===== config.mk =====
export PLATFORM = asap7
export DESIGN_NAME = swd_target_responder_flat
export DESIGN_NICKNAME = d
export VERILOG_FILES = /design/src/rtl/swd_target_responder_if.sv /design/src/rtl/swd_target_responder.sv /design/src/flat_wrapper.sv
export SDC_FILE = /design/constraint.sdc
export NUM_CORES = 1
export LEC_CHECK = 0
export BUFFER_PORTS_ARGS = -buffer_cell BUFx2_ASAP7_75t_R
export CORE_MARGIN = 1.5
export CORE_UTILIZATION = 57
export CORNER = TC
export CTS_CLUSTER_SIZE = 14
export DETAILED_ROUTE_END_ITERATION = 12
export PLACE_DENSITY = 0.84
export SETUP_SLACK_MARGIN = 30.0
export SYNTH_ARGS = -nofsm -noshare
export SYNTH_HDL_FRONTEND = slang
export SYNTH_SLANG_ARGS = --single-unit
export TNS_END_PERCENT = 100

===== constraint.sdc =====
# times in ps, capacitances in fF
create_clock -name clk -period 435 [get_ports clk]
set_clock_uncertainty 20 [all_clocks]
set_input_delay 43.5 -clock clk [delete_from_list [all_inputs] [get_ports clk]]
set_output_delay 43.5 -clock clk [all_outputs]
set_load 1 [all_outputs]

===== src/rtl/swd_target_responder_if.sv =====
// SWD pad-side signals between the host sequencer (master) and the target responder (slave).
interface swd_target_responder_if;
  logic SWCLK_I;
  logic SWDIO_I;
  logic SWDIO_O;
  logic SWDIO_T;

  modport master (output SWCLK_I, output SWDIO_I, input SWDIO_O, input SWDIO_T);
  modport slave  (input SWCLK_I, input SWDIO_I, output SWDIO_O, output SWDIO_T);
endinterface


===== src/rtl/swd_target_responder.sv =====
// SWD target (DP responder): oversamples SWCLK/SWDIO on clk, decodes requests, returns ACK and
// serves a small DP/AP register file. Loopback target for the host sequencer.
module swd_target_responder #(
  parameter logic [31:0] IDCODE      = 32'h2BA01477,
  parameter int unsigned TURN_CYCLES = 1,
  parameter int unsigned RESET_ONES  = 50
) (
  input  logic                         clk,
  input  logic                         resetn,
  swd_target_responder_if.slave        swd,
  input  logic [2:0]                   ack_sel,
  output logic                         evt_valid,
  output logic                         evt_apndp,
  output logic                         evt_rnw,
  output logic [1:0]                   evt_addr,
  output logic [31:0]                  evt_wdata,
  output logic [1:0]                   evt_err,
  output logic                         locked_out
);

  localparam logic [5:0] TurnLast  = 6'(TURN_CYCLES - 1);
  localparam logic [5:0] ResetOnes = 6'(RESET_ONES);

  typedef enum logic [3:0] {
    StLockout, StLrst, StIdle, StReq, StTrn1, StAck, StRdata, StTrn2, StTrn2w, StWdata
  } state_e;

  state_e      state_q;
  logic [2:0]  sclk_sync_q;
  logic [1:0]  sdio_sync_q;
  logic [5:0]  cnt_q;
  logic [5:0]  ones_q;
  logic [5:0]  ones_d;
  logic [5:0]  req_q;
  logic [2:0]  ack_q;
  logic [31:0] rsr_q;
  logic        rpar_q;
  logic [31:0] wsr_q;
  logic        dio_o_q;
  logic        dio_t_q;
  logic [31:0] dp_q [4];
  logic [31:0] ap_q [4];

  logic        sck_rise;
  logic        sbit;
  logic        line_rst;
  logic        req_ok;
  logic [1:0]  addr;
  logic [31:0] rd_val;

  // SWCLK and SWDIO share the same 2-FF delay so the sampled bit lines up with the detected edge.
  always_ff @(posedge clk or negedge resetn) begin
    if (!resetn) begin
      sclk_sync_q <= '0;
      sdio_sync_q <= '0;
    end else begin
      sclk_sync_q <= {sclk_sync_q[1:0], swd.SWCLK_I};
      sdio_sync_q <= {sdio_sync_q[0], swd.SWDIO_I};
    end
  end

  assign sck_rise = sclk_sync_q[1] & ~sclk_sync_q[2];
  assign sbit     = sdio_sync_q[1];
  assign addr     = req_q[3:2];

  always_comb begin
    ones_d = '0;
    if (sbit) ones_d = (ones_q == 6'h3f) ? ones_q : ones_q + 6'd1;
  end

  assign line_rst = (ones_d >= ResetOnes);
  // Evaluated on the park edge: req_q holds APnDP..stop, sbit is park.
  assign req_ok   = (req_q[4] == ^req_q[3:0]) && !req_q[5] && sbit;

  always_comb begin
    rd_val = ap_q[addr];
    if (!req_q[0]) rd_val = (addr == 2'd0) ? IDCODE : dp_q[addr];
  end

  always_ff @(posedge clk or negedge resetn) begin
    if (!resetn) begin
      state_q    <= StLockout;
      cnt_q      <= '0;
      ones_q     <= '0;
      req_q      <= '0;
      ack_q      <= '0;
      rsr_q      <= '0;
      rpar_q     <= 1'b0;
      wsr_q      <= '0;
      dio_o_q    <= 1'b0;
      dio_t_q    <= 1'b1;
      locked_out <= 1'b1;
      evt_valid  <= 1'b0;
      evt_apndp  <= 1'b0;
      evt_rnw    <= 1'b0;
      evt_addr   <= '0;
      evt_wdata  <= '0;
      evt_err    <= '0;
      for (int i = 0; i < 4; i++) begin
        dp_q[i] <= '0;
        ap_q[i] <= '0;
      end
    end else begin
      evt_valid <= 1'b0;
      if (sck_rise) begin
        ones_q <= ones_d;
        if (line_rst) begin
          state_q <= StLrst;
          cnt_q   <= '0;
          dio_t_q <= 1'b1;
          dio_o_q <= 1'b0;
        end else begin
          unique case (state_q)
            StLockout: ;
            StLrst: begin
              if (!sbit) begin
                state_q    <= StIdle;
                locked_out <= 1'b0;
              end
            end
            StIdle: begin
              if (sbit) begin
                state_q <= StReq;
                cnt_q   <= '0;
              end
            end
            StReq: begin
              if (cnt_q == 6'd6) begin
                cnt_q <= '0;
                if (req_ok) begin
                  state_q <= StTrn1;
                  ack_q   <= ack_sel;
                end else begin
                  state_q    <= StLockout;
                  locked_out <= 1'b1;
                  evt_valid  <= 1'b1;
                  evt_apndp  <= req_q[0];
                  evt_rnw    <= req_q[1];
                  evt_addr   <= req_q[3:2];
                  evt_wdata  <= '0;
                  evt_err    <= 2'd1;
                end
              end else begin
                req_q <= {sbit, req_q[5:1]};
                cnt_q <= cnt_q + 6'd1;
              end
            end
            StTrn1: begin
              if (cnt_q == TurnLast) begin
                state_q <= StAck;
                cnt_q   <= '0;
                dio_t_q <= 1'b0;
                dio_o_q <= ack_q[0];
              end else begin
                cnt_q <= cnt_q + 6'd1;
              end
            end
            StAck: begin
              if (cnt_q != 6'd2) begin
                dio_o_q <= (cnt_q == 6'd0) ? ack_q[1] : ack_q[2];
                cnt_q   <= cnt_q + 6'd1;
              end else begin
                cnt_q <= '0;
                if (ack_q == 3'b001 && req_q[1]) begin
                  state_q <= StRdata;
                  rsr_q   <= {1'b0, rd_val[31:1]};
                  rpar_q  <= ^rd_val;
                  dio_o_q <= rd_val[0];
                end else begin
                  state_q <= (ack_q == 3'b001) ? StTrn2w : StTrn2;
                  dio_t_q <= 1'b1;
                  dio_o_q <= 1'b0;
                end
              end
            end
            StRdata: begin
              if (cnt_q == 6'd32) begin
                state_q <= StTrn2;
                cnt_q   <= '0;
                dio_t_q <= 1'b1;
                dio_o_q <= 1'b0;
              end else begin
                dio_o_q <= (cnt_q == 6'd31) ? rpar_q : rsr_q[0];
                rsr_q   <= {1'b0, rsr_q[31:1]};
                cnt_q   <= cnt_q + 6'd1;
              end
            end
            StTrn2: begin
              if (cnt_q == TurnLast) begin
                state_q   <= StIdle;
                cnt_q     <= '0;
                evt_valid <= 1'b1;
                evt_apndp <= req_q[0];
                evt_rnw   <= req_q[1];
                evt_addr  <= req_q[3:2];
                evt_wdata <= '0;
                evt_err   <= 2'd0;
              end else begin
                cnt_q <= cnt_q + 6'd1;
              end
            end
            StTrn2w: begin
              if (cnt_q == TurnLast) begin
                state_q <= StWdata;
                cnt_q   <= '0;
              end else begin
                cnt_q <= cnt_q + 6'd1;
              end
            end
            StWdata: begin
              if (cnt_q == 6'd32) begin
                state_q   <= StIdle;
                cnt_q     <= '0;
                evt_valid <= 1'b1;
                evt_apndp <= req_q[0];
                evt_rnw   <= req_q[1];
                evt_addr  <= req_q[3:2];
                evt_wdata <= wsr_q;
                evt_err   <= (sbit == ^wsr_q) ? 2'd0 : 2'd2;
                // DP A=0 is ABORT: event only, nothing stored.
                if (sbit == ^wsr_q) begin
                  if (req_q[0])              ap_q[addr] <= wsr_q;
                  else if (addr != 2'd0)     dp_q[addr] <= wsr_q;
                end
              end else begin
                wsr_q <= {sbit, wsr_q[31:1]};
                cnt_q <= cnt_q + 6'd1;
              end
            end
            default: state_q <= StLockout;
          endcase
        end
      end
    end
  end

  assign swd.SWDIO_O = dio_o_q;
  assign swd.SWDIO_T = dio_t_q;

endmodule


===== src/flat_wrapper.sv =====
// flat-port wrapper written by rule: the top's interface ports become plain ports
module swd_target_responder_flat 
#(
  parameter logic [31:0] IDCODE      = 32'h2BA01477,
  parameter int unsigned TURN_CYCLES = 1,
  parameter int unsigned RESET_ONES  = 50
)
  (clk, resetn, ack_sel, evt_valid, evt_apndp, evt_rnw, evt_addr, evt_wdata, evt_err, locked_out, swd_SWCLK_I, swd_SWDIO_I, swd_SWDIO_O, swd_SWDIO_T);
  swd_target_responder_if swd_i ();
  input  logic clk;
  input  logic resetn;
  input  logic [2:0] ack_sel;
  output logic evt_valid;
  output logic evt_apndp;
  output logic evt_rnw;
  output logic [1:0] evt_addr;
  output logic [31:0] evt_wdata;
  output logic [1:0] evt_err;
  output logic locked_out;
  input wire logic [$bits(swd_i.SWCLK_I)-1:0] swd_SWCLK_I;
  input wire logic [$bits(swd_i.SWDIO_I)-1:0] swd_SWDIO_I;
  output wire logic [$bits(swd_i.SWDIO_O)-1:0] swd_SWDIO_O;
  output wire logic [$bits(swd_i.SWDIO_T)-1:0] swd_SWDIO_T;
  assign swd_i.SWCLK_I = swd_SWCLK_I;
  assign swd_i.SWDIO_I = swd_SWDIO_I;
  assign swd_SWDIO_O = swd_i.SWDIO_O;
  assign swd_SWDIO_T = swd_i.SWDIO_T;
  swd_target_responder #(.IDCODE(IDCODE), .TURN_CYCLES(TURN_CYCLES), .RESET_ONES(RESET_ONES)) u_core (.clk(clk), .resetn(resetn), .swd(swd_i), .ack_sel(ack_sel), .evt_valid(evt_valid), .evt_apndp(evt_apndp), .evt_rnw(evt_rnw), .evt_addr(evt_addr), .evt_wdata(evt_wdata), .evt_err(evt_err), .locked_out(locked_out));
endmodule

Yosys cells after proc, flatten, opt, wreduce, memory -nomap -nowiden
Index checks and enable logic that the tools add are counted.
{"block": "op_classes", "reduce_logical": 32, "order_cmp": 3, "eq_ne": 36, "n_addsub": 2, "n_bitwise": 8, "n_mux": 90}
{"operator": "$mux 32", "n": 14}
{"operator": "$bwmux 128", "n": 2}
{"operator": "$bmux 32 s2", "n": 2}
{"operator": "$pmux 32 s3", "n": 1}
{"operator": "$demux 32 s2", "n": 1}
{"operator": "$pmux 32 s2", "n": 1}
{"operator": "$reduce_xor 32->1", "n": 2}
{"operator": "$mux 4", "n": 12}
{"operator": "$mux 6", "n": 8}
{"operator": "$pmux 4 s10", "n": 1}
{"operator": "$pmux 6 s5", "n": 1}
{"operator": "$mux 1", "n": 29}
{"operator": "$reduce_and 6->1", "n": 4}
{"operator": "$ne 3x1->1 const B", "n": 7}
{"operator": "$mux 2", "n": 9}
{"operator": "$eq 4x3->1 const B", "n": 4}
{"operator": "$pmux 1 s3", "n": 5}
{"operator": "$reduce_and 7->1", "n": 2}
{"operator": "$add 6x1->6 const B", "n": 2}
{"operator": "$eq 6x6->1 const B", "n": 2}
{"operator": "$pmux 2 s3", "n": 2}
{"operator": "$reduce_and 11->1", "n": 1}
{"operator": "$ne 2x1->1 const B", "n": 5}
{"operator": "$reduce_and 5->1", "n": 2}
{"operator": "other kinds (33)", "n": 52}
{"block": "totals", "register_bits": 393, "elab_cells": 198}

Depth between registers and ports, before layout
Gate-level depths: netlist of the first run.
{"block": "depth", "depth_word": 10, "ltp_mapped": 12}

Least setup slack after synthesis of the first run
No wires, ideal clock.
{"block": "synth_timing", "path_type": "register to register", "from": "reg u_core.wsr_q[0]", "to": "reg u_core.dp_q[11] (netlist name)", "arrival_ps": 380.0, "setup_slack_ps": 10.1, "n_path_buf": 2, "required_ps": 390.1, "stages_incl_launch_ff": 12, "synth_period_minus_slack_ps": 424.9, "cell_sequence": "DFFASRHQNx1 > BUFx12f > XNOR2x1 > XNOR2x1 > XNOR2x1 > XNOR2x1 > XNOR2x1 > XNOR2x1 > OR5x2 > BUFx6f > AND2x4 > AOI21x1"}
{"block": "synth_via", "elab_chain_len": 3}
{"item": "start: declaration", "line_no": "swd_target_responder.sv:38", "rtl": "logic [31:0] wsr_q;"}
{"item": "start signal: assignment", "line_no": "swd_target_responder.sv:226", "rtl": "wsr_q <= {sbit, wsr_q[31:1]};"}
{"item": "$reduce_xor 32->1", "line_no": "swd_target_responder.sv:221", "rtl": "if (sbit == ^wsr_q) begin"}
{"item": "$eq 1x1->1", "line_no": "swd_target_responder.sv:221"}
{"item": "$reduce_and 7->1 (no line)"}
{"item": "end signal: indexed assignment", "line_no": "swd_target_responder.sv:223", "rtl": "else if (addr != 2'd0) dp_q[addr] <= wsr_q;"}
{"item": "end: declaration", "line_no": "swd_target_responder.sv:41", "rtl": "logic [31:0] dp_q [4];"}
No other way between the ends.
A chain may end at the register's enable or synchronous reset.

Worst setup path in the final report of the first run
{"block": "layout_timing", "from": "reg u_core.req_q[2]", "to": "reg u_core.rpar_q"}
{"block": "layout_via", "elab_chain_len": 7}
{"item": "start: declaration", "line_no": "swd_target_responder.sv:34", "rtl": "logic [5:0] req_q;"}
{"item": "start signal: assignment", "line_no": "swd_target_responder.sv:144", "rtl": "req_q <= {sbit, req_q[5:1]};"}
{"item": "$not 2->3 (implied by the code)", "line_no": "swd_target_responder.sv:76, swd_target_responder.sv:77"}
{"item": "$bmux 32 s2", "line_no": "swd_target_responder.sv:77", "rtl": "if (!req_q[0]) rd_val = (addr == 2'd0) ? IDCODE : dp_q[addr];"}
{"item": "$mux 32 (implied by the code) (2 in series)", "line_no": "swd_target_responder.sv:77"}
{"item": "$mux 32", "line_no": "swd_target_responder.sv:77"}
{"item": "$mux 32 *", "line_no": "swd_target_responder.sv:77"}
{"item": "$reduce_xor 32->1 *", "line_no": "swd_target_responder.sv:167", "rtl": "rpar_q <= ^rd_val;"}
{"item": "end signal: assignment", "line_no": "swd_target_responder.sv:167"}
{"item": "end: declaration", "line_no": "swd_target_responder.sv:37", "rtl": "logic rpar_q;"}
Mark *: on every way between the ends. The rest lies on a longest branch, timed or not. The select of a mux whose other input is x is not followed.

==> results.txt, run 1 <==
----------------------------------------------------
[Floorplanning]
  Die Outline Area ... between 600 and 700 um2
  Std-Cell Rows ... between 80 and 90
  Die outline width ... around 26 um
  Die extent in y ... approximately 26 um
  Number of I/O pins ... 49
  Area inside the core boundary ... 519.3 um2
  Effective utilization at floorplan ... 0.5776

[GRT]
  Via count of the first global-routing pass ... around 20000
  Overall fraction of global-route tracks in use ... 0.1357
  M4 demand-to-capacity share in global routing ... 0.04887
  Most heavily used metal layer in global routing ... M2
  GR M2 Demand/Resource ... 0.2974
  Pin count of the biggest net entering global routing ... 100
  Total overflow reported by the global router ... 0
  Wire length of the first global-routing pass ... between 10 and 15 mm
  M3 Usage GRT ... 0.2855

[Pwr]
  Switching portion of total power ... 0.4031
  Overall power of the completed layout ... between 3 and 4 mW
  Combinational power share ... 0.603
  VDD IR max ... between 6 and 7 mV
  Leak Pwr ... between 300 and 400 nW
  Proportion of power drawn by the clock network ... 0.203
  Power density normalized to cell area ... approximately 11000 nW/um2
  Net Switching ... around 1.6 mW
  Internal portion of total power ... roughly 2.3 mW
  Proportion of power drawn by flip-flops and latches ... 0.194

[STA]
  Post-route worst hold slack ... 4.812 ps
  Setup total negative slack ... -3367 ps
  Achievable clock frequency ... between 2 and 2.5 GHz
  Number of endpoints with negative hold slack in the final report ... 0
  Setup violators final ... between 200 and 250
  Tcrit/Tclk final ... 1.066
  Max Transition Viols Final ... 0
  Slew of the pin with the lowest slew margin ... approximately 190 ps
  Final critical path time including I/O delays and setup ... 463.8 ps
  Crit path setup slack, layout ... -28.79 ps
  Worst slew margin relative to its limit ... 0.4020
  RSZ-0062 raised after global routing ... true

[Logic synthesis]
  Cell taking the most area after synthesis ... DFFASRHQNx1_ASAP7_75t_R
  Sequential-to-total area share from yosys stat ... 0.4550
  Proportion of netlist area held by the largest area contributor ... 0.4550
  Number of register bits inferred by synthesis ... 360
  Cell types occupying the most area after synthesis ... DFFASRHQNx1_ASAP7_75t_R 45%, AOI21x1_ASAP7_75t_R 12%, AND2x2_ASAP7_75t_R 8.7%
  Cell Area, Synth ... 299.9 um2
  Mapped Cells ... about 1900
  Unique cell type count in the Yosys netlist ... 44
  Share of flip-flops with an asynchronous set or reset ... 1.000
  Most used flip-flop cell after synthesis ... DFFASRHQNx1_ASAP7_75t_R
  Average cell area after synthesis ... approximately 0.16 um2
  Warning count from the yosys run ... 1

[Worst setup path]
  Capturing element type of the critical path ... flop
  Kind of critical path ... flop to flop
  Peak fanout along the critical path ... 14
  Critical-path cell with the highest stage delay ... DFFASRHQNx1_ASAP7_75t_R
  CP Buf/Inv Count ... 3
  Setup crit start kind ... flop
  CP cell instances ... BUFx3 > BUFx12f > BUFx3 > AND2x2 > AO21x1 > AO21x2 > OA211x2 > AO211x2 > AND4x2 > OR4x1 > AOI21x1 > OA31x2
  Peak per-stage delay on the critical path ... just under 70 ps
  Crit path required time ... approximately 490 ps
  Most common cell on crit path ... BUFx3_ASAP7_75t_R
  Worst path arrival time ... a little over 500 ps
  Top Family by Delay on Critical Path ... compound AO/OA/AOI/OAI gates

[Placed design]
  Placed cell count ... between 2000 and 2500
  Number of input and output port buffers inserted ... between 40 and 50
  Post-placement cell area ... approximately 330 um2
  Post-Place Setup Slack ... -22.75 ps
  Placed wire-length estimate ... 4.793 mm
  Final weighted congestion in routability-driven placement ... ~0.62

[Detailed routing]
  Via count ... about 22000
  DR WL/cell ... ~3.1 um
  Residual DRC ... 0
  Number of antenna-violating nets in the routed design ... 0
  Number of design-rule violations left by the first detailed-router iteration ... around 660
  Total wire length after detailed routing ... between 7 and 8 mm
  M4 wire length ... around 1.4 mm
  Iteration count of the initial detailed-routing pass ... 4
  Routed wl M3 ... about 4.0 mm
  Wl on M2 ... 2.221 mm
  Via count normalized by instance count ... between 8 and 9

[Clock tree]
  Clock tree from TritonCTS ... done
  Number of levels the H-tree was split into ... 1
  Clock transition at path regs ... around 15 ps
  Clock sink total ... between 300 and 400
  Num CTS Buffers ... 29
  Max clock buf depth ... 3
  Insertion delay to the later sink of the worst-skew pair ... roughly 100 ps
  CTS Root Buffer Type ... BUFx8_ASAP7_75t_R

[Cells and area]
  Proportion of layout cells with a drive suffix above 1 ... 0.3878
  End-of-flow core utilization ... 0.6928
  Post-route cell area ... 359.8 um2
  Nets@finish ... 2400
  Commonest cells after routing, fill and taps aside ... 360 x DFFASRHQNx1_ASAP7_75t_R, 360 x TIEHIx1_ASAP7_75t_R, 309 x AOI21x1_ASAP7_75t_R
  Number of standard cells in the final layout excluding fillers ... 2561
  Area growth from synthesis to layout ... 19.95%
  Final-layout fill cell count ... between 2000 and 2500
  Number of diodes added for antenna fixing ... 0

[Run status]
  Violations in the final reports ... setup timing
  Run status ... complete, but fails checks

[Job]
  Count of max-cap constraint violations ... 0

[Hold path]
  Hold/Removal Path Class ... primary input to async pin

----------------------------------------------------
## power by group through the flow
stage                     clock (mW)  combinational, mW  sequential [mW]
after floorplan                    0               1.78            0.763
after global placement             0               2.06            0.767
after detailed placement           0               2.09            0.768
after CTS                      0.789               2.28            0.755
after global routing           0.822               2.40            0.760
final                          0.794               2.35            0.756
## area by class of cell
type                       instances  area, um2  share of cell area
clock inverter                     2     0.2187           0.0006079
sequential                       360      136.5              0.3793
inverter                          67      3.455            0.009604
tap                              168      4.899             0.01362
multi-input combinational       1285      154.5              0.4293
timing repair inverter             2     0.2041           0.0005674
timing repair buffer             288      35.46             0.09856
clock buffer                      29      8.865             0.02464
tie                              360      15.75             0.04377
## cells by family after synthesis
kind of cell,count (synthesis),share of synthesized area
buffers and inverters,235,0.05867
XOR/XNOR,52,0.02853
AO/OA/AOI/OAI,660,0.2731
flip-flops,360,0.4550
other,1,0.0001458
AND/OR/NAND/NOR,572,0.1845
## worst min-delay path, stage by stage
cell,delay (ps)
BUFx2_ASAP7_75t_R,13
BUFx2_ASAP7_75t_R,15
BUFx2_ASAP7_75t_R,16
BUFx8_ASAP7_75t_R,25
BUFx10_ASAP7_75t_R,35
## path summary, 6_finish.rpt
| check | slack (ps) | start | depth (start not counted) | endpoint |
|---|---|---|---|---|
| worst max-delay path | -29 | u_core.req_q[2] | 12 | u_core.rpar_q |
| worst min-delay path | 5 | resetn | 5 | u_core.wsr_q[29] |
| worst max register to register | -29 | u_core.req_q[2] | 12 | u_core.rpar_q |
| worst min register to register | 16 | u_core.sclk_sync_q[0] | 1 | u_core.sclk_sync_q[1] |
| max in group asynchronous | 304 | resetn | 5 | u_core.locked_out |
| min in group clk | 10 | swd_SWDIO_I | 6 | u_core.sdio_sync_q[0] |
## synthesized netlist by cell type (10+ instances only)
| cell | count |
|---|---|
| AND2x2_ASAP7_75t_R | 297 |
| AND2x4_ASAP7_75t_R | 71 |
| AND3x1_ASAP7_75t_R | 17 |
| AND4x1_ASAP7_75t_R | 28 |
| AO211x2_ASAP7_75t_R | 38 |
| AO21x1_ASAP7_75t_R | 112 |
| AO222x2_ASAP7_75t_R | 18 |
| AO22x1_ASAP7_75t_R | 17 |
| AOI21x1_ASAP7_75t_R | 309 |
| AOI22x1_ASAP7_75t_R | 15 |
| BUFx2_ASAP7_75t_R | 111 |
| BUFx3_ASAP7_75t_R | 29 |
| BUFx4f_ASAP7_75t_R | 12 |
| BUFx6f_ASAP7_75t_R | 14 |
| DFFASRHQNx1_ASAP7_75t_R | 360 |
| INVx1_ASAP7_75t_R | 64 |
| NAND2x1_ASAP7_75t_R | 34 |
| NOR2x1_ASAP7_75t_R | 14 |
| OA211x2_ASAP7_75t_R | 48 |
| OA21x2_ASAP7_75t_R | 25 |
| OA31x2_ASAP7_75t_R | 19 |
| OAI21x1_ASAP7_75t_R | 42 |
| OR2x2_ASAP7_75t_R | 24 |
| OR3x1_ASAP7_75t_R | 67 |
| OR4x1_ASAP7_75t_R | 10 |
| XNOR2x1_ASAP7_75t_R | 15 |
| XNOR2x2_ASAP7_75t_R | 34 |
## flip-flops by register name, indices dropped and copies added (netlist names), 3 cells and up
register	flops
u_core.dp_q	96
u_core.req_q	6
u_core.ap_q	128
u_core.state_q	4
u_core.ones_q	6
u_core.wsr_q	32
u_core.cnt_q	6
u_core.rsr_q	31
u_core.ack_q	3
u_core.sclk_sync_q	3
u_core.evt_wdata	32
## layer usage
| layer | up-vias | part of all wire |
|---|---|---|
| M7 | - | 0 |
| M6 | 0 | 0.00026 |
| M5 | 4 | 0.030 |
| M4 | 210 | 0.18 |
| M3 | 2156 | 0.51 |
| M2 | 12130 | 0.28 |
| M1 | 7113 | - |
## timing repair
action,in CTS,in global routing
setup buffers,23,7
hold buffers,27,0
pin swaps,21,17
gates cloned,32,6
endpoints found under the hold margin,104,0
setup endpoints to repair,266,291
(Power assumes the default switching activity.)
==> inputs of run 2 (changes only) <==
--- a/config.mk
+++ b/config.mk
@@ -13,6 +13,7 @@
 export DETAILED_ROUTE_END_ITERATION = 12
 export PLACE_DENSITY = 0.84
 export SETUP_SLACK_MARGIN = 30.0
+export SKIP_CTS_REPAIR_TIMING = 1
 export SYNTH_ARGS = -nofsm -noshare
 export SYNTH_HDL_FRONTEND = slang
 export SYNTH_SLANG_ARGS = --single-unit
==> run 2 against run 1 <==
  * The flow still finishes with violations (setup timing)
  * Cell count is essentially flat
  * Highest routed layer unchanged
  * Utilization about the same
  * Global-route usage down 1.4 points
  * Via count up 0.24%
  * Worst hold slack worse by 3.3 ps
  * Non-clock buffer count rose by 3
==> results.txt, run 2 (synthesized netlist as in run 1, its figures left out) <==
----------------------------------------------------
[Run status]
  Run status ... complete, but fails checks
  Violations in the final reports ... setup timing

[Floorplanning]
  Die extent in y ... 25.94 um
  Std-Cell Rows ... between 80 and 90
  Die Outline Area ... around 670 um2
  Area inside the core boundary ... about 520 um2
  Number of I/O pins ... 49
  Effective utilization at floorplan ... 0.5776
  Die outline width ... between 20 and 30 um

[Worst setup path]
  Kind of critical path ... flop to flop
  Launch instance of the worst register-to-register path ... u_core.req_q[3]
  Most common cell on crit path ... XNOR2x2_ASAP7_75t_R
  Peak fanout along the critical path ... 28
  Capturing element type of the critical path ... flop
  Setup crit start kind ... flop
  Critical-path cell with the highest stage delay ... DFFASRHQNx1_ASAP7_75t_R
  Crit path required time ... 491 ps
  CP cell instances ... BUFx6f > BUFx6f > AND2x2 > AO21x1 > AO222x2 > XNOR2x2 > XNOR2x2 > XNOR2x2 > XNOR2x1 > AND3x1 > OA31x2
  Peak per-stage delay on the critical path ... around 60 ps
  Origin of the worst setup path ... u_core.req_q[3]
  Worst path arrival time ... about 530 ps

[GRT]
  Pin count of the biggest net entering global routing ... around 110
  Overall fraction of global-route tracks in use ... 0.1217
  Wire length of the first global-routing pass ... roughly 11 mm
  M4 demand-to-capacity share in global routing ... 0.02710
  Total overflow reported by the global router ... 0
  M3 Usage GRT ... 0.2578
  GR M2 Demand/Resource ... 0.2881
  Most heavily used metal layer in global routing ... M2
  Via count of the first global-routing pass ... between 15000 and 20000

[Cells and area]
  Area growth from synthesis to layout ... 19.90%
  Commonest cells after routing, fill and taps aside ... 360 x DFFASRHQNx1_ASAP7_75t_R, 360 x TIEHIx1_ASAP7_75t_R, 309 x AOI21x1_ASAP7_75t_R
  Register with the highest flop count ... u_core.ap_q
  Number of standard cells in the final layout excluding fillers ... around 2600
  Final-layout fill cell count ... a little over 2000
  Max reg flops ... between 100 and 150
  Nets@finish ... 2401
  Area taken by multi-input logic gates ... approximately 150 um2
  Proportion of layout cells with a drive suffix above 1 ... 0.3860
  Post-route cell area ... around 360 um2
  Number of diodes added for antenna fixing ... 0
  Registers with the highest flip-flop counts ... u_core.ap_q (128), u_core.dp_q (96)
  Sequential Area ... 136.5 um2

[Pwr]
  Switching portion of total power ... 0.4053
  Combinational power share ... 0.594
  Net Switching ... 1.547 mW
  VDD IR max ... 6.675 mV
  Proportion of power drawn by flip-flops and latches ... 0.197
  Leak Pwr ... roughly 340 nW
  Internal portion of total power ... between 2 and 2.5 mW
  Power density normalized to cell area ... 10620 nW/um2
  Proportion of power drawn by the clock network ... 0.208

[STA]
  Number of endpoints with negative hold slack in the final report ... 0
  Slew of the pin with the lowest slew margin ... ~190 ps
  Final critical path time including I/O delays and setup ... 474.6 ps
  Post-route worst hold slack ... about 1.5 ps
  Max Transition Viols Final ... 0
  RSZ-0062 raised after global routing ... true
  Worst slew margin relative to its limit ... 0.3995
  Achievable clock frequency ... 2.107 GHz
  Crit path setup slack, layout ... -39.58 ps
  Tcrit/Tclk final ... 1.091
  Setup violators final ... approximately 230

[Detailed routing]
  Via count ... around 22000
  Total wire length after detailed routing ... 7.872 mm
  Iteration count of the initial detailed-routing pass ... 5
  Via count normalized by instance count ... around 8.5
  Number of antenna-violating nets in the routed design ... 0
  DR WL/cell ... 3.073 um
  Number of design-rule violations left by the first detailed-router iteration ... between 400 and 500
  Residual DRC ... 0

[Hold path]
  Hold/Removal Path Class ... primary input to async pin

[Clock tree]
  Max clock buf depth ... 3
  CTS Root Buffer Type ... BUFx8_ASAP7_75t_R
  Clock transition at path regs ... 14 ps
  Number of levels the H-tree was split into ... 1
  Clock tree from TritonCTS ... done
  Num CTS Buffers ... 29
  Insertion delay to the later sink of the worst-skew pair ... a little over 100 ps
  Clock sink total ... 360

[Placed design]
  Post-Place Setup Slack ... -22.75 ps
  Placed wire-length estimate ... about 4.8 mm
  Final weighted congestion in routability-driven placement ... between 0.6 and 0.7
  Placed cell count ... 2435
  Number of input and output port buffers inserted ... 48
  Post-placement cell area ... 331.3 um2

[Job]
  Count of max-cap constraint violations ... 0

----------------------------------------------------
-- run 2: cell count changes in the layout (fill, tap and decap cells not counted), moves of 2 or more --
| cell | before | now |
|---|---|---|
| AND2x2_ASAP7_75t_R | 162 | 156 |
| AND2x4_ASAP7_75t_R | 206 | 212 |
| AO21x1_ASAP7_75t_R | 109 | 111 |
| AO21x2_ASAP7_75t_R | 3 | 1 |
| BUFx3_ASAP7_75t_R | 92 | 100 |
| BUFx4f_ASAP7_75t_R | 8 | 3 |
| NAND2x1_ASAP7_75t_R | 31 | 33 |
| NAND2x2_ASAP7_75t_R | 3 | 1 |
-- run 2: per-layer routing --
metal | share of wire | wire length (um)
M2 | 0.28 | 2195
M3 | 0.52 | 4066
M6 | 0.0011 | 9
M4 | 0.17 | 1352
M7 | 0 | 0
M5 | 0.031 | 247
-- run 2: layout make-up --
type,count,share of cell area
multi-input combinational,1285,0.4303
sequential,360,0.3795
timing repair buffer,291,0.09884
tie,360,0.04379
clock buffer,29,0.02465
tap,168,0.01362
inverter,67,0.008716
clock inverter,2,0.0006081
-- run 2: power groups by stage --
| stage | Sequential (mW) | Combinational, mW | Clock [mW] |
|---|---|---|---|
| after global placement | 0.767 | 2.06 | 0 |
| after detailed placement | 0.768 | 2.09 | 0 |
| after CTS | 0.757 | 2.09 | 0.789 |
| after floorplan | 0.763 | 1.78 | 0 |
| after global routing | 0.758 | 2.31 | 0.821 |
| final | 0.754 | 2.27 | 0.795 |
-- run 2: worst max-delay path: cells and delay by family (launching register included) --
family	cells	cell delay, ps
AO/OA/AOI/OAI	3	98
AND/OR/NAND/NOR	2	64
flip-flops	1	60
buffers and inverters	2	62
XOR/XNOR	4	126
-- run 2: stage by stage --
stage | TNS (ps) | util | power [mW]
detailed placement | -400.8 | 0.6379 | 2.855
floorplan | 0 | - | 2.541
finish | -5216 | 0.6926 | 3.818
global placement | -125.6 | 0.6379 | 2.829
global route | -5737 | 0.6926 | 3.886
CTS | -979.3 | 0.6554 | 3.638
-- run 2: final timing paths --
kind / cells past startpoint / to / slack, ps
min reg2reg: 1 / u_core.sclk_sync_q[1] / 18
max in group asynchronous: 5 / u_core.locked_out / 300
min in group clk: 6 / u_core.sdio_sync_q[0] / 8
max reg2reg: 11 / u_core.rpar_q / -40
min: 5 / u_core.wsr_q[31] / 2
max: 11 / u_core.rpar_q / -40
==> inputs of run 3 (changes only) <==
==> constraint.sdc (replaced) <==
# times in ps, capacitances in fF
create_clock -name clk -period 435 [get_ports clk]
set_clock_uncertainty 20 [all_clocks]
set_input_delay 108.75 -clock clk [delete_from_list [all_inputs] [get_ports clk]]
set_output_delay 108.75 -clock clk [all_outputs]
set_load 1 [all_outputs]
==> run 3 against run 2 <==
  * The run still ends with setup timing unresolved
  * Global-route usage down 0.057 points
  * Clock power down 1%
  * Total power down 1.5%
  * Wire length down 3.6%
  * Sequential power up 0.8%
  * Utilization down 0.29 points
  * Non-clock buffer count down 17
  * Setup slack worse by 6.6 ps
  * Sequential share of layout area up 0.16 points
  * Sequential cell count unchanged
  * Critical path type unchanged
  * Largest cell class unchanged
==> results.txt, run 3 (synthesized netlist as in run 1, its figures left out) <==
----------------------------------------------------
[Pwr]
  Overall power of the completed layout ... roughly 3.8 mW
  VDD IR max ... between 7 and 8 mV
  Power density normalized to cell area ... 10500 nW/um2
  Leak Pwr ... roughly 330 nW

[Detailed routing]
  Number of antenna-violating nets in the routed design ... 0
  Via count normalized by instance count ... ~8.4
  Residual DRC ... 0
  Iteration count of the initial detailed-routing pass ... 6
  Total wire length after detailed routing ... around 7.6 mm
  Via count ... 21440
  Number of design-rule violations left by the first detailed-router iteration ... roughly 660
  DR WL/cell ... between 2 and 3 um

[Placed design]
  Placed wire-length estimate ... ~4.7 mm
  Number of input and output port buffers inserted ... 48
  Final weighted congestion in routability-driven placement ... 0.6071
  Post-placement cell area ... 333.2 um2
  Placed cell count ... 2448

[Job]
  Count of max-cap constraint violations ... 0

[Clock tree]
  Max clock buf depth ... 3
  Num CTS Buffers ... 29
  Clock tree from TritonCTS ... done
  Number of levels the H-tree was split into ... 1
  Clock transition at path regs ... between 10 and 15 ps
  Clock sink total ... 360
  Insertion delay to the later sink of the worst-skew pair ... roughly 100 ps
  CTS Root Buffer Type ... BUFx8_ASAP7_75t_R

[Floorplanning]
  Area inside the core boundary ... between 500 and 600 um2
  Number of I/O pins ... between 40 and 50
  Die extent in y ... 25.94 um
  Std-Cell Rows ... 84
  Die outline width ... 25.94 um
  Effective utilization at floorplan ... 0.5776
  Die Outline Area ... 672.8 um2

[STA]
  Crit path setup slack, layout ... -46.21 ps
  Post-route worst hold slack ... between 4 and 5 ps
  Worst slew margin relative to its limit ... 0.4777
  Max Transition Viols Final ... 0
  Setup violators final ... 259
  Number of endpoints with negative hold slack in the final report ... 0
  Final critical path time including I/O delays and setup ... between 400 and 500 ps
  RSZ-0062 raised after global routing ... true
  Achievable clock frequency ... approximately 2.1 GHz
  Slew of the pin with the lowest slew margin ... between 150 and 200 ps
  Tcrit/Tclk final ... 1.106

[Worst setup path]
  CP cell instances ... XOR2x2 > XNOR2x2 > XNOR2x1 > XNOR2x1 > XNOR2x1 > BUFx6f > XNOR2x1 > OR5x2 > BUFx6f > BUFx12f > AND2x4 > AOI21x1
  Setup crit start kind ... flop
  Most common cell on crit path ... XNOR2x1_ASAP7_75t_R
  Crit. path cell count ... 12
  Top Family by Delay on Critical Path ... XOR/XNOR gates
  Worst path arrival time ... ~530 ps
  Crit path required time ... ~500 ps
  Capturing element type of the critical path ... flop
  Kind of critical path ... flop to flop
  CP Buf/Inv Count ... 3
  Length in cells of the worst reg-to-reg path ... 12
  Peak per-stage delay on the critical path ... between 70 and 80 ps
  Peak fanout along the critical path ... 8
  Critical-path cell with the highest stage delay ... DFFASRHQNx1_ASAP7_75t_R

[Cells and area]
  Post-route cell area ... around 360 um2
  Number of standard cells in the final layout excluding fillers ... about 2500
  Max reg flops ... between 100 and 150
  Proportion of layout cells with a drive suffix above 1 ... 0.3805
  Final-layout fill cell count ... roughly 2100
  Number of diodes added for antenna fixing ... 0
  Register with the highest flop count ... u_core.ap_q
  Commonest cells after routing, fill and taps aside ... 360 x DFFASRHQNx1_ASAP7_75t_R, 360 x TIEHIx1_ASAP7_75t_R, 309 x AOI21x1_ASAP7_75t_R
  Area growth from synthesis to layout ... 19.40%
  Nets@finish ... roughly 2400
  End-of-flow core utilization ... 0.6897
  Sequential Area ... ~140 um2
  Area taken by multi-input logic gates ... between 150 and 200 um2
  Registers with the highest flip-flop counts ... u_core.ap_q (128), u_core.dp_q (96)

[GRT]
  Pin count of the biggest net entering global routing ... 80
  Wire length of the first global-routing pass ... 10.51 mm
  Via count of the first global-routing pass ... roughly 19000
  Total overflow reported by the global router ... 0
  Overall fraction of global-route tracks in use ... 0.1212

[Hold path]
  Hold/Removal Path Class ... primary input to async pin

[Run status]
  Violations in the final reports ... setup timing
  Run status ... complete, but fails checks

----------------------------------------------------
[run 3: cell count changes in the layout (fill, tap and decap cells not counted), sizes merged]
| cell | before | now |
|---|---|---|
| INV | 69 | 68 |
| BUF | 320 | 303 |
[run 3: final timing paths]
| check | start | endpoint | slack, ps |
|---|---|---|---|
| hold / removal | resetn | u_core.state_q[0] | 5 |
| min in group clk | swd_SWCLK_I | u_core.sclk_sync_q[0] | 8 |
| setup reg to reg | u_core.wsr_q[7] | u_core.ap_q[62] | -46 |
| hold reg to reg | u_core.sdio_sync_q[0] | u_core.sdio_sync_q[1] | 23 |
| max in group asynchronous | resetn | u_core.wsr_q[16] | 239 |
| setup / recovery | u_core.wsr_q[7] | u_core.ap_q[62] | -46 |
[run 3: cell type report]
type,count,area share
Multi-Input combinational cell,1285,0.4339
Tie cell,360,0.04397
Tap cell,168,0.01368
Inverter,67,0.008509
Timing Repair Buffer,274,0.09392
Clock inverter,1,0.0002036
Clock buffer,29,0.02475
Sequential cell,360,0.3811
[run 3: metrics by stage]
step	TNS [ps]	setup slack, ps
2_1_floorplan	0	15.96
3_3_place_gp	-720.7	-36.92
3_5_place_dp	-976.7	-39.62
4_1_cts	-1849	-47.87
5_1_grt	-6886	-49.46
6_report	-5611	-46.21
[run 3: routing by layer]
layer	global-route usage	part of all wire	up-vias	wire length, um
M6	0	0	0	0
M3	0.2639	0.52	2092	3934
M7	0	0	-	0
M4	0.02572	0.17	196	1301
M1	-	-	7078	-
M2	0.2814	0.29	12070	2201
M5	0.01655	0.020	2	149
[run 3: report_power, final]
group | switching [mW] | internal (mW) | total, mW
Clock | 0.354 | 0.432 | 0.786
Combinational | 1.09 | 1.12 | 2.22
Sequential | 0.0636 | 0.696 | 0.760
